[src/rtl/beta_pkg.sv]
// Shared definitions for the Beta processor blocks.
//   fetch_state_t : state encoding of the instruction fetch unit
//   FAULT_INSTR   : word handed to decode when a fetch faults
//   RESET_VECTOR  : first instruction address after reset (also used by pc)
package beta_pkg;

    typedef enum logic [1:0] {
        IDLE = 2'd0,
        REQ  = 2'd1,
        HOLD = 2'd2
    } fetch_state_t;

    localparam logic [31:0] FAULT_INSTR  = 32'h0000_0000;
    localparam logic [31:0] RESET_VECTOR = 32'h8000_0000;

endpackage

[src/rtl/fetch_timer.sv]
// Clearable up-counter that measures how long a memory request has been
// outstanding.
//   clk, reset : clock and asynchronous active-high reset
//   i_clear    : force the count back to zero (has priority over i_inc)
//   i_inc      : advance the count by one
//   o_expired  : count has reached TIMEOUT-1
module fetch_timer #(
    parameter int TIMEOUT = 8
) (
    input  logic clk,
    input  logic reset,
    input  logic i_clear,
    input  logic i_inc,
    output logic o_expired
);

    // A TIMEOUT of 1 would give a zero-width counter, so keep at least one bit.
    localparam int CNT_W = (TIMEOUT > 1) ? $clog2(TIMEOUT) : 1;

    logic [CNT_W-1:0] r_count;

    assign o_expired = (r_count == CNT_W'(TIMEOUT - 1));

    // The count saturates at the expiry value so it never wraps back to a
    // value that would hide the timeout.
    always_ff @(posedge clk or posedge reset) begin
        if (reset) begin
            r_count <= '0;
        end else if (i_clear) begin
            r_count <= '0;
        end else if (i_inc && !o_expired) begin
            r_count <= r_count + 1'b1;
        end
    end

endmodule

[src/rtl/ifetch.sv]
// Instruction fetch unit for the Beta.
// Turns the instruction address from pc into a read on the instruction
// memory port and hands the fetched word to decode with a valid/ready
// handshake. pc is held via pc_stall until decode has taken the word.
// A misaligned address or a memory that never answers yields a fault word
// instead of a hang.
//   clk, reset   : clock and asynchronous active-high reset
//   ia           : instruction address from pc (stable while pc_stall=1)
//   pc_stall     : pc must hold ia
//   mem_req      : read request to instruction memory
//   mem_addr     : word address of the request
//   mem_ack      : read complete, mem_rdata valid
//   mem_rdata    : read data
//   instr        : fetched instruction (FAULT_INSTR on a fault)
//   instr_ia     : address instr came from
//   instr_valid  : instr, instr_ia and fetch_fault are valid
//   instr_ready  : decode accepts the instruction
//   fetch_fault  : timeout or misaligned address
module ifetch
    import beta_pkg::*;
#(
    parameter int ADDR_W  = 16,
    parameter int TIMEOUT = 8
) (
    input  logic              clk,
    input  logic              reset,
    input  logic [31:0]       ia,
    output logic              pc_stall,
    output logic              mem_req,
    output logic [ADDR_W-1:0] mem_addr,
    input  logic              mem_ack,
    input  logic [31:0]       mem_rdata,
    output logic [31:0]       instr,
    output logic [31:0]       instr_ia,
    output logic              instr_valid,
    input  logic              instr_ready,
    output logic              fetch_fault
);

    fetch_state_t r_state;
    fetch_state_t w_nextState;

    logic [31:0] r_instr;
    logic [31:0] r_instrIa;
    logic        r_fault;

    logic w_aligned;
    logic w_expired;
    logic w_loadData;
    logic w_loadFault;
    logic w_timerClear;
    logic w_timerInc;

    assign w_aligned = (ia[1:0] == 2'b00);

    // The timer sits at zero outside REQ, so each REQ entry starts from a
    // cleared count. It only advances on cycles the memory did not answer.
    assign w_timerClear = (r_state != REQ);
    assign w_timerInc   = (r_state == REQ) && !mem_ack;

    fetch_timer #(
        .TIMEOUT (TIMEOUT)
    ) u_timer (
        .clk       (clk),
        .reset     (reset),
        .i_clear   (w_timerClear),
        .i_inc     (w_timerInc),
        .o_expired (w_expired)
    );

    // State register.
    always_ff @(posedge clk or posedge reset) begin
        if (reset) begin
            r_state <= IDLE;
        end else begin
            r_state <= w_nextState;
        end
    end

    // Next-state and handshake outputs. The request address is taken
    // straight from ia while in REQ: pc advances on the same edge that
    // enters REQ, so the new address only exists after that edge, and pc
    // holds it for the whole REQ visit. pc_stall depends only on the state
    // and instr_ready, never on the memory side.
    always_comb begin
        w_nextState = r_state;
        w_loadData  = 1'b0;
        w_loadFault = 1'b0;
        pc_stall    = 1'b1;
        mem_req     = 1'b0;
        mem_addr    = '0;
        instr_valid = 1'b0;
        case (r_state)
            IDLE: begin
                w_nextState = REQ;
            end
            REQ: begin
                if (!w_aligned) begin
                    w_loadFault = 1'b1;
                    w_nextState = HOLD;
                end else begin
                    mem_req  = 1'b1;
                    mem_addr = ia[ADDR_W+1:2];
                    // An ack on the expiry cycle still counts as a good fetch.
                    if (mem_ack) begin
                        w_loadData  = 1'b1;
                        w_nextState = HOLD;
                    end else if (w_expired) begin
                        w_loadFault = 1'b1;
                        w_nextState = HOLD;
                    end
                end
            end
            HOLD: begin
                instr_valid = 1'b1;
                pc_stall    = ~instr_ready;
                if (instr_ready) begin
                    w_nextState = REQ;
                end
            end
            default: begin
                w_nextState = IDLE;
            end
        endcase
    end

    // Result registers change only on the edge that enters HOLD, which
    // keeps them stable while decode is back-pressuring.
    always_ff @(posedge clk or posedge reset) begin
        if (reset) begin
            r_instr   <= '0;
            r_instrIa <= '0;
            r_fault   <= 1'b0;
        end else if (w_loadData) begin
            r_instr   <= mem_rdata;
            r_instrIa <= ia;
            r_fault   <= 1'b0;
        end else if (w_loadFault) begin
            r_instr   <= FAULT_INSTR;
            r_instrIa <= ia;
            r_fault   <= 1'b1;
        end
    end

    assign instr       = r_instr;
    assign instr_ia    = r_instrIa;
    assign fetch_fault = r_fault;

endmodule
[config.mk]
export PLATFORM = asap7
export DESIGN_NAME = ifetch
export DESIGN_NICKNAME = d
export VERILOG_FILES = /design/src/rtl/beta_pkg.sv /design/src/rtl/fetch_timer.sv /design/src/rtl/ifetch.sv
export SDC_FILE = /design/constraint.sdc
export NUM_CORES = 1
export LEC_CHECK = 0
export BUFFER_PORTS_ARGS = -buffer_cell BUFx3_ASAP7_75t_R
export CORE_ASPECT_RATIO = 2
export CORE_UTILIZATION = 45
export CORNER = BC
export DETAILED_ROUTE_END_ITERATION = 10
export PLACE_DENSITY = 0.89
export SETUP_SLACK_MARGIN = 15.0
export SLEW_MARGIN = 0
export SYNTH_ARGS = -nofsm -noshare
export SYNTH_HDL_FRONTEND = slang
export SYNTH_SLANG_ARGS = --single-unit
[constraint.sdc]
# times in ps, capacitances in fF
create_clock -name clk -period 150 [get_ports clk]
set_input_delay 0 -clock clk [delete_from_list [all_inputs] [get_ports clk]]
set_output_delay 0 -clock clk [all_outputs]
set_load 2 [all_outputs]
# Word level (Yosys, flattened, before mapping)
# Cells that the tools add are included.
# word_totals
mem_bits_ro,0
input_bits,68
latchBits,0
ff_bits,70
n_memories,0
mem_bits_rw,0
wordCells,48
out_inout_bits,84
# classes
mux,26
multipliers,0
shifts,0
div_mod_pow,0
n_reduce_logical,9
eq_ne,6
bitwise_logic,1
addsub,1
order_cmp,0
# op_table
op,count
$mux W32,4
$mux W16,2
$mux W1,13
$mux W2,4
$mux W3,2
$pmux W2 S3,1
$logic_not A2 Y1,2
$ne A4 B3 Y1 const B,1
$reduce_bool A2 Y1,2
$add A3 B1 Y3 const B,1
$eq A3 B3 Y1 const B,1
$eq A2 B1 Y1 const B,1
$eq A2 B2 Y1 const B,1
$logic_and A1 B1 Y1,2
$logic_not A1 Y1,2
$ne A2 B1 Y1 const B,1
$ne A2 B2 Y1 const B,1
$reduce_and A2 Y1,1
$not A1 Y1,1

# Depth between registers and ports, before layout
# Gate-level depths: netlist of the first run.
# depth
word_depth,7
ltp_mapped,5
ltp_nobuf,3

# Modules after synthesis
# From an unflattened synthesis of the first run, not the netlist that was laid out.
# hier_totals
cells_unflattened,335
area_unflattened_um2,47.764
# by_module_without_submodules
module,n_inst,cells_per_inst,seq_area_each_um2,area_each_um2
ifetch,1,317,25.398,45.300
fetch_timer,1,18,1.137,2.464

# Worst setup path after synthesis of the first run
# No wires, ideal clock.
# synth_timing
kind,reg2reg
start,register u_timer.r_count[2]
end,register r_instrIa[10] (netlist: instr_ia[10])
path_buffers,2
stages_incl_launch_ff,6
setup_ps,15.4
period_less_slack_ps,163.7
required_ps,134.6
slack_ps,-13.7
arrival_time_ps,148.3
cell_sequence,DFFASRHQNx1 -> OR3x1 -> AO211x2 -> BUFx6f -> BUFx4f -> AOI22x1
# synth_between
elab_chain_len,6
# synth_rtl
item,line_no,source
"start, declared",fetch_timer.sv:20,logic [CNT_W-1:0] r_count;
"start signal, assigned",fetch_timer.sv:32,r_count <= r_count + 1'b1;
$eq A3 B3 Y1,fetch_timer.sv:22,assign o_expired = (r_count == CNT_W'(TIMEOUT - 1));
$mux W1,ifetch.sv:108,end else if (w_expired) begin
$mux W1,ifetch.sv:105,if (mem_ack) begin
$mux W1,ifetch.sv:98,if (!w_aligned) begin
$mux W1,ifetch.sv:93,case (r_state)
$reduce_bool A2 Y1 (no source line),n/a,
"end signal, assigned",ifetch.sv:136,r_instrIa <= ia;
"end signal, assigned",ifetch.sv:140,r_instrIa <= ia;
"end, declared",ifetch.sv:44,logic [31:0] r_instrIa;
# Every way passes these cells.
# A chain may end at the register's enable or synchronous reset.

# Final worst setup path of the first run
# layout_timing
start,register r_state[0]
end,output mem_addr[2]
# layout_between
elab_chain_len,2
# layout_rtl
item,line_no,source
"start, declared",ifetch.sv:40,fetch_state_t r_state;
"start signal, assigned",ifetch.sv:76,r_state <= w_nextState;
$eq A2 B1 Y1,ifetch.sv:93,
$mux W16,ifetch.sv:93,
"end, declared",ifetch.sv:30,"output logic [ADDR_W-1:0] mem_addr,"
# Every way passes these cells.

==> reports/metrics.cfg, run 1 <==
[setup_path]
critical_path.max_stage_delay_ps=51
rr_startpoint=r_state[0]
critical_path_required_ps=150
cp-end-kind=primary output
path_buf_inv=3
reg2regPathDepth=7
critPathTopFamily=flip-flops
crit_path_cell_trace=INVx3, AND3x4, BUFx6f, AND2x2, BUFx3
cp_data_arrival_time_ps=182
critPathKind=register to primary output
start_kind=register
r2r_end=instr_ia[20]
critical-path-slowest-cell=DFFASRHQNx1
rrSetupSlack_ps=-28
critPathMaxFanout=7

[floorplanning]
start_util_pct=45.9
core_um2=106
die_w_um=9.36
dieArea_um2=157
rows=54
io_pins=152
fp.dieH_um=16.7

[cells_and_area]
drive_gt1_share_pct=54.4
fin_nets=833
syn_to_final_growth_pct=81.1
final_common_cell=BUFx2
final_cell_mix=BUFx2, BUFx3, INVx1, DFFASRHQNx1, TIEHIx1
n_antenna_cell=0
fin_util_pct=83.2

[route]
postRouteWirelength_mm=1.73
via_per_inst=6.02
first_pass_iters=3
drc_errors=0
wl_per_cell_um=1.97
vias=5288
first_iter_violations=78
antenna_left=0

[worst_hold_path]
hold_path_end=instr[21]
min_from=mem_rdata[21]
worstHoldPathType=primary input to register
hold_depth=5

[sta]
setup_viol=83
fin_worst_skew_ps=2.99
final_hold_viol_count=0
fin_setup_tns_ps=-2084
finalMaxSlewViolations=0
post-route-period-util_pct=122
tightest_slew_ps=81.4
rsz0062_at_grt=true
fmax_mhz=5480
hold_ws_ps=1.82
slew_headroom_pct=74.6
worst_slack_ps=-32.5
finalCriticalPeriod_ps=182

[synthesis]
ys_seq_area_share_pct=54.4
synthXorXnorAreaFrac_pct=0
synthAdderAreaFrac_pct=0
avgSynthCellArea_um2=0.144
ys_warn_count=1
synthCells=338
synthSimpleGateAreaFrac_pct=12.3
synth.largest_area_cell=DFFASRHQNx1
synthArstFlopShare_pct=100
synth_seq_cells=70
ys.flop_type=DFFASRHQNx1
ys_top_cells_by_area=DFFASRHQNx1, AOI22x1, INVx1
syn_area_um2=48.8
synth_comb_area_leader=compound AO/OA/AOI/OAI gates
ys_types=21
synth_top_area_share_pct=54.4
synth_compound_area_share_pct=19.5

[clock_network]
clock_sinks=70
htreeDepth=3
clock_latency_ps=47
path_clk_slew_ps=18
cts-root-buf=BUFx4
cts_buffers=9
cts_tree=built
cts_max_path_buffers=2

[placed_design]
pre_cts_slack_ps=-2.95
port_buffers=151
hpwl_um=870
place.gp.congestion=0.576

[grt]
grt_pass1_vias=4898
grt_pass1_wl_mm=2.48
track_usage_pct=12.5
grt_max_degree=39
grt.overflow.total=0

[power]
peakVddDrop_uv=12700
p_per_area_nw_per_um2=44800
power.leakage_nw=50.0
p_total_mw=3.96

[status]
violations=negative setup slack
status=finished with violations

[job]
cap_violations=0

## cell families after synthesis
family / Yosys count
flip-flops: 70
AO/OA/AOI/OAI: 73
other: 1
AND/OR/NAND/NOR: 67
buffers and inverters: 127
## how the worst max path moves through the flow
stage                        to                from  cells after the start
floorplan             instr[10]  u_timer.r_count[2]                      5
global placement      instr[14]  u_timer.r_count[1]                      4
detailed placement    instr[18]  u_timer.r_count[1]                      4
CTS                 mem_addr[7]          r_state[1]                      5
global route        mem_addr[2]          r_state[0]                      5
finish              mem_addr[2]          r_state[0]                      5
## registers in the layout, indices dropped and copies added (netlist names)
name	flops
instr	32
instr_ia	32
u_timer.r_count	3
r_state	2
fetch_fault	1
## where the power goes
group	leakage (nW)	internal [mW]	switching, mW
combinational	40.6	1.20	1.03
sequential	7.88	1.01	0.176
clock	1.52	0.277	0.263
## area by class of cell
cell class,instances,area [µm²]
Tap cell,108,3.15
Clock inverter,4,0.321
Fill cell,417,17.9
Tie cell,70,3.06
Multi-Input combinational cell,141,16.4
Inverter,100,4.45
Clock buffer,12,1.56
Sequential cell,70,26.5
Timing Repair Buffer,373,32.9
## routing by layer
metal  wire (µm)  vias up  GRT usage, %
M1             -     1889             -
M2           492     2817          24.2
M3           958      514          27.9
M4           211       68          4.67
M5            64        0          3.95
M6             0        0             0
M7             0        -             0
## worst reg2reg max path: cells and delay by family, from the launching register on
family                 cells  stage delay (ps)
AO/OA/AOI/OAI              2               37
buffers and inverters      5               76
flip-flops                 1               51
## cell usage after synthesis, types with 2 or more instances
cell,n
NAND2x1,4
AND3x1,33
INVx1,99
BUFx2,18
BUFx6f,2
NOR3x1,2
DFFASRHQNx1,70
BUFx4f,3
AOI22x1,31
NOR2x1,4
BUFx3,4
AO32x1,32
AOI21x1,3
OA21x2,4
OR3x1,7
AND2x2,17
## repair_timing
item                                    CTS  global route
gates resized for setup                  55            18
hold buffers                            141            30
cloned                                   12             1
endpoints found under the setup margin   85            87
pin swaps                                12            28
hold endpoints to repair                 92            28
setup buffers                            13             5
## per-stage QoR
| stage | instances | area [µm²] |
|---|---|---|
| 4_1_cts | 842 | 85.0 |
| 3_5_place_dp | 660 | 68.2 |
| 3_3_place_gp | 660 | 68.2 |
| 5_1_grt | 878 | 88.4 |
| 2_1_floorplan | 407 | 52.0 |
| 6_report | 878 | 88.4 |
(Power assumes the default switching activity.)
==> inputs of run 2 (changes only) <==
==> constraint.sdc (replaced) <==
# times in ps, capacitances in fF
create_clock -name clk -period 150 [get_ports clk]
set_input_delay 7.5 -clock clk [delete_from_list [all_inputs] [get_ports clk]]
set_output_delay 7.5 -clock clk [all_outputs]
set_load 2 [all_outputs]
==> reports/metrics.cfg, run 2 (synthesized netlist as in run 1, its figures left out) <==
[clock_network]
clock_sinks=70  ; unchanged
path_clk_slew_ps=16  ; -2 ps
cts_tree=built
cts_max_path_buffers=2  ; unchanged
cts-root-buf=BUFx4
cts_buffers=9  ; unchanged
clock_latency_ps=46  ; about the same
htreeDepth=3  ; unchanged

[power]
pwr-share-clk_pct=11.9  ; -1.7 points
internal_power_mw=2.45  ; -1.4%
swShare_pct=36.8  ; -0.38 points
p_per_area_nw_per_um2=44600  ; -0.48%
power.leakage_nw=50.5  ; +1.0%
peakVddDrop_uv=13600  ; +7.0%
p_switching_mw=1.43  ; -3.0%
seqPwrFrac_pct=30.6  ; +0.6 points
p_comb_share_pct=57.4  ; +1.0 points

[route]
via_per_inst=6.04  ; +0.29%
drc_errors=0  ; unchanged
vias=5110  ; -3.4%
postRouteWirelength_mm=1.63  ; -5.8%
first_pass_iters=4  ; +1
antenna_left=0  ; unchanged
wl_per_cell_um=1.92  ; -2.2%
first_iter_violations=119  ; +53%

[cells_and_area]
n_antenna_cell=0  ; unchanged
fin_nets=804  ; -3.5%
drive_gt1_share_pct=52.4  ; -2.0 points
final_common_cell=BUFx3
fin_util_pct=81.9  ; -1.3 points
syn_to_final_growth_pct=78.3
final_cell_mix=BUFx3, BUFx2, INVx1, DFFASRHQNx1, TIEHIx1

[placed_design]
hpwl_um=878  ; +0.93%
pre_cts_slack_ps=0.785  ; +3.74 ps
port_buffers=151  ; unchanged
place.gp.congestion=0.553  ; -4.0%

[floorplanning]
core_um2=106  ; unchanged
io_pins=152  ; unchanged
dieArea_um2=157  ; unchanged
start_util_pct=45.9  ; unchanged
die_w_um=9.36  ; unchanged
fp.dieH_um=16.7  ; unchanged
rows=54  ; unchanged

[grt]
grt_pass1_wl_mm=2.48  ; +0.16%
track_usage_pct=12.6  ; +0.040 points
grt_max_degree=39  ; unchanged
grt_pass1_vias=4886  ; -0.24%
grt.overflow.total=0  ; unchanged

[status]
status=finished with violations
violations=negative setup slack

[setup_path]
critPathKind=register to primary output
critical_path.max_stage_delay_ps=44  ; -7 ps
crit_path_cell_trace=BUFx3, AND3x4, BUFx6f, AND2x4, BUFx6f
critPathTopFamily=buffers and inverters
start_kind=register
cp-end-kind=primary output
path_buf_inv=3  ; unchanged
critPathMaxFanout=5  ; -2
critical-path-slowest-cell=DFFASRHQNx1
crit_path_frequent_cell=BUFx6f
cp_data_arrival_time_ps=179  ; -3 ps
critical_path_required_ps=143  ; -8 ps

[sta]
final_hold_viol_count=0  ; unchanged
post-route-period-util_pct=125  ; +2.9 points
hold_ws_ps=1.60  ; -0.217 ps
finalCriticalPeriod_ps=187  ; +4.31 ps
worst_slack_ps=-36.8  ; -4.31 ps
slew_headroom_pct=76.3  ; +1.8 points
finalMaxSlewViolations=0  ; unchanged
fin_worst_skew_ps=2.87  ; -0.124 ps
setup_viol=83  ; unchanged
rsz0062_at_grt=true
tightest_slew_ps=75.7  ; -5.71 ps
fmax_mhz=5350  ; -2.3%

[job]
cap_violations=0  ; unchanged

[worst_hold_path]
worstHoldPathType=primary input to asynchronous set/reset pin

==> run 2: cell types whose count changed in the layout (fill, tap and decap cells not counted), moves of 2 or more <==
cell	before	now
AND2x2	10	0
AND2x4	7	17
BUFx12f	4	6
BUFx2	172	143
BUFx3	160	154
BUFx4	9	11
BUFx4f	3	0
BUFx6f	34	41
INVx4	2	0
==> run 2: routing by layer <==
layer / track usage [%] / vias to the layer above / wire length, µm
M1: - / 1825 / -
M2: 25.2 / 2711 / 479
M3: 27.8 / 505 / 877
M4: 4.44 / 69 / 209
M5: 3.61 / 0 / 60
M6: 0 / 0 / 0
M7: 0 / - / 0
==> run 2: worst register-to-register path, stage by stage (launching register included) <==
cell and delay (ps):
DFFASRHQNx1 49, BUFx3 18, BUFx3 13, AO211x2 26, BUFx3 19, BUFx6f 14
AO32x1 18
==> run 2: power by group through the flow <==
stage,clock [mW],combinational [mW],sequential (mW)
floorplan,0,1.10,1.18
global placement,0,1.65,1.19
detailed placement,0,1.67,1.20
CTS,0.459,2.15,1.18
global route,0.480,2.30,1.20
finish,0.463,2.23,1.19
==> run 2: path summary, 6_finish.rpt <==
kind                                    from            to  slack, ps  cells after the start
worst max-delay path              r_state[1]   mem_addr[2]        -37                      5
worst min-delay path                   reset      instr[3]          2                      5
worst max register to register    r_state[0]     instr[28]        -22                      6
worst min register to register  instr_ia[17]  instr_ia[17]         39                      1
max in group asynchronous              reset     instr[12]        117                      5
min in group clk                      ia[24]  instr_ia[24]          2                      5
==> run 2: layout make-up <==
| class | count | area (µm²) |
|---|---|---|
| timing repair buffer | 345 | 31.6 |
| multi-input combinational | 140 | 16.8 |
| inverter | 100 | 4.45 |
| clock inverter | 1 | 0.0729 |
| tie | 70 | 3.06 |
| tap | 108 | 3.15 |
| clock buffer | 12 | 1.40 |
| sequential | 70 | 26.5 |
| fill | 399 | 19.3 |
==> run 2: per-stage QoR <==
step,setup TNS (ps),std cells,power [mW],cell area [µm²]
finish,-1793,846,3.88,87.0
global route,-2156,846,3.97,87.0
CTS,-1637,841,3.79,86.2
detailed placement,0,664,2.87,68.8
global placement,0,664,2.84,68.8
floorplan,-584,407,2.28,52.2
==> run 2: timing repair <==
item / in CTS / in global routing
gates cloned: 9 / 0
setup buffers: 15 / 3
pin swaps: 18 / 37
endpoints found under the hold margin: 86 / 2
hold buffers: 140 / 2
setup endpoints to repair: 88 / 87
gates resized for setup: 87 / 11
==> inputs of run 3 (changes only) <==
- PLACE_DENSITY: 0.89 -> 0.77
==> reports/metrics.cfg, run 3 (synthesized netlist as in run 1, its figures left out) <==
[grt]
grt_max_degree=39  ; unchanged
track_usage_pct=11.7  ; -0.88 points
grt.overflow.total=0  ; unchanged
grt_pass1_wl_mm=2.37  ; -4.5%
grt_pass1_vias=4836  ; -1.0%

[worst_hold_path]
worstHoldPathType=primary input to register

[placed_design]
port_buffers=151  ; unchanged
hpwl_um=843  ; -4.1%
place.gp.congestion=0.538  ; -2.7%
pre_cts_slack_ps=-1.26  ; -2.04 ps

[clock_network]
path_clk_slew_ps=17  ; about the same
clock_sinks=70  ; unchanged
cts_max_path_buffers=2  ; unchanged
clock_latency_ps=46  ; about the same
cts-root-buf=BUFx4
htreeDepth=3  ; unchanged
cts_buffers=9  ; unchanged
cts_tree=built

[route]
postRouteWirelength_mm=1.51  ; -7.2%
wl_per_cell_um=1.78  ; -7.4%
drc_errors=0  ; unchanged
vias=4931  ; -3.5%
via_per_inst=5.81  ; -3.7%
antenna_left=0  ; unchanged
first_pass_iters=4  ; unchanged
first_iter_violations=74  ; -38%

[setup_path]
critPathKind=register to primary output
crit_path_cell_trace=INVx3, AND3x4, BUFx6f, AND2x4, BUFx6f
cp_data_arrival_time_ps=178  ; about the same
critical-path-slowest-cell=DFFASRHQNx1
cp-end-kind=primary output
path_buf_inv=3  ; unchanged
critPathMaxFanout=6  ; +1
crit_path_frequent_cell=BUFx6f
critPathTopFamily=flip-flops
rrSetupSlack_ps=-21  ; about the same
start_kind=register
critical_path_required_ps=143  ; about the same
critical_path.max_stage_delay_ps=50  ; +6 ps

[sta]
fin_setup_tns_ps=-1778  ; +14.4 ps
fmax_mhz=5390  ; +0.66%
rsz0062_at_grt=true
setup_viol=83  ; unchanged
worst_slack_ps=-35.5  ; +1.23 ps
finalMaxSlewViolations=0  ; unchanged
slew_headroom_pct=76.7  ; +0.38 points
tightest_slew_ps=74.5  ; -1.22 ps
fin_worst_skew_ps=2.35  ; -0.512 ps
final_hold_viol_count=0  ; unchanged
hold_ws_ps=1.51  ; -0.0876 ps
finalCriticalPeriod_ps=186  ; -1.23 ps
post-route-period-util_pct=124  ; -0.82 points

[cells_and_area]
n_fill_cell=411  ; +3.0%
fin_util_pct=82.4  ; +0.49 points
n_antenna_cell=0  ; unchanged
final_common_cell=BUFx3
fin_nets=803  ; -0.12%
final_cell_mix=BUFx3, BUFx2, INVx1, DFFASRHQNx1, TIEHIx1
drive_gt1_share_pct=52.6  ; +0.13 points
syn_to_final_growth_pct=79.3

[status]
status=finished with violations
violations=negative setup slack

[power]
peakVddDrop_uv=13300  ; -2.4%
p_per_area_nw_per_um2=45100  ; +1.1%
power.leakage_nw=51.1  ; +1.1%
p_total_mw=3.94  ; +1.7%

[floorplanning]
io_pins=152  ; unchanged
start_util_pct=45.9  ; unchanged
core_um2=106  ; unchanged
rows=54  ; unchanged
fp.dieH_um=16.7  ; unchanged
dieArea_um2=157  ; unchanged
die_w_um=9.36  ; unchanged

[job]
cap_violations=0  ; unchanged

==> run 3: worst paths after layout <==
path                              from           end  cells past startpoint
min reg2reg                instr_ia[6]   instr_ia[6]                      1
max reg2reg                 r_state[0]      instr[5]                      6
min in group asynchronous        reset   instr_ia[7]                      5
min                             ia[20]  instr_ia[20]                      5
max in group asynchronous        reset      instr[2]                      6
max                         r_state[0]  mem_addr[14]                      5
==> run 3: area by class of cell <==
class	count	area, µm²	area share [%]
Inverter	100	4.42	5.05
Clock buffer	12	1.62	1.85
Timing Repair Buffer	344	31.6	36.1
Tap cell	108	3.15	3.60
Tie cell	70	3.06	3.50
Sequential cell	70	26.5	30.3
Multi-Input combinational cell	140	16.8	19.2
Clock inverter	4	0.306	0.350
==> run 3: routing by layer <==
layer	wire, µm	GRT usage [%]	vias up
M1	-	-	1826
M2	470	24.1	2611
M3	819	25.9	421
M4	158	3.11	73
M5	60	3.58	0
M6	0	0	0
M7	0	0	-
==> run 3: repair_timing <==
item                                    CTS  global route
endpoints found under the setup margin   87            89
gates cloned                             10             1
pin swaps                                29            24
gates resized for setup                  56            37
hold buffers                            141             2
setup buffers                            15             3
endpoints found under the hold margin    87             2
==> run 3: worst min-delay path, stage by stage <==
cell     delay, ps
BUFx2           11
BUFx3           11
INVx1            5
AND3x1          19
AOI22x1          8
==> run 3: where the power goes <==
group	total, mW	switching, mW	internal [mW]
clock network	0.551	0.260	0.291
logic	2.21	1.01	1.20
registers	1.19	0.175	1.01
total	3.94	1.44	2.50
==> run 3: stage by stage <==
step / instance area, µm² / std cells
floorplan: 52.2 / 407
global route: 87.5 / 848
CTS: 85.6 / 842
global placement: 68.5 / 660
finish: 87.5 / 848
detailed placement: 68.5 / 660
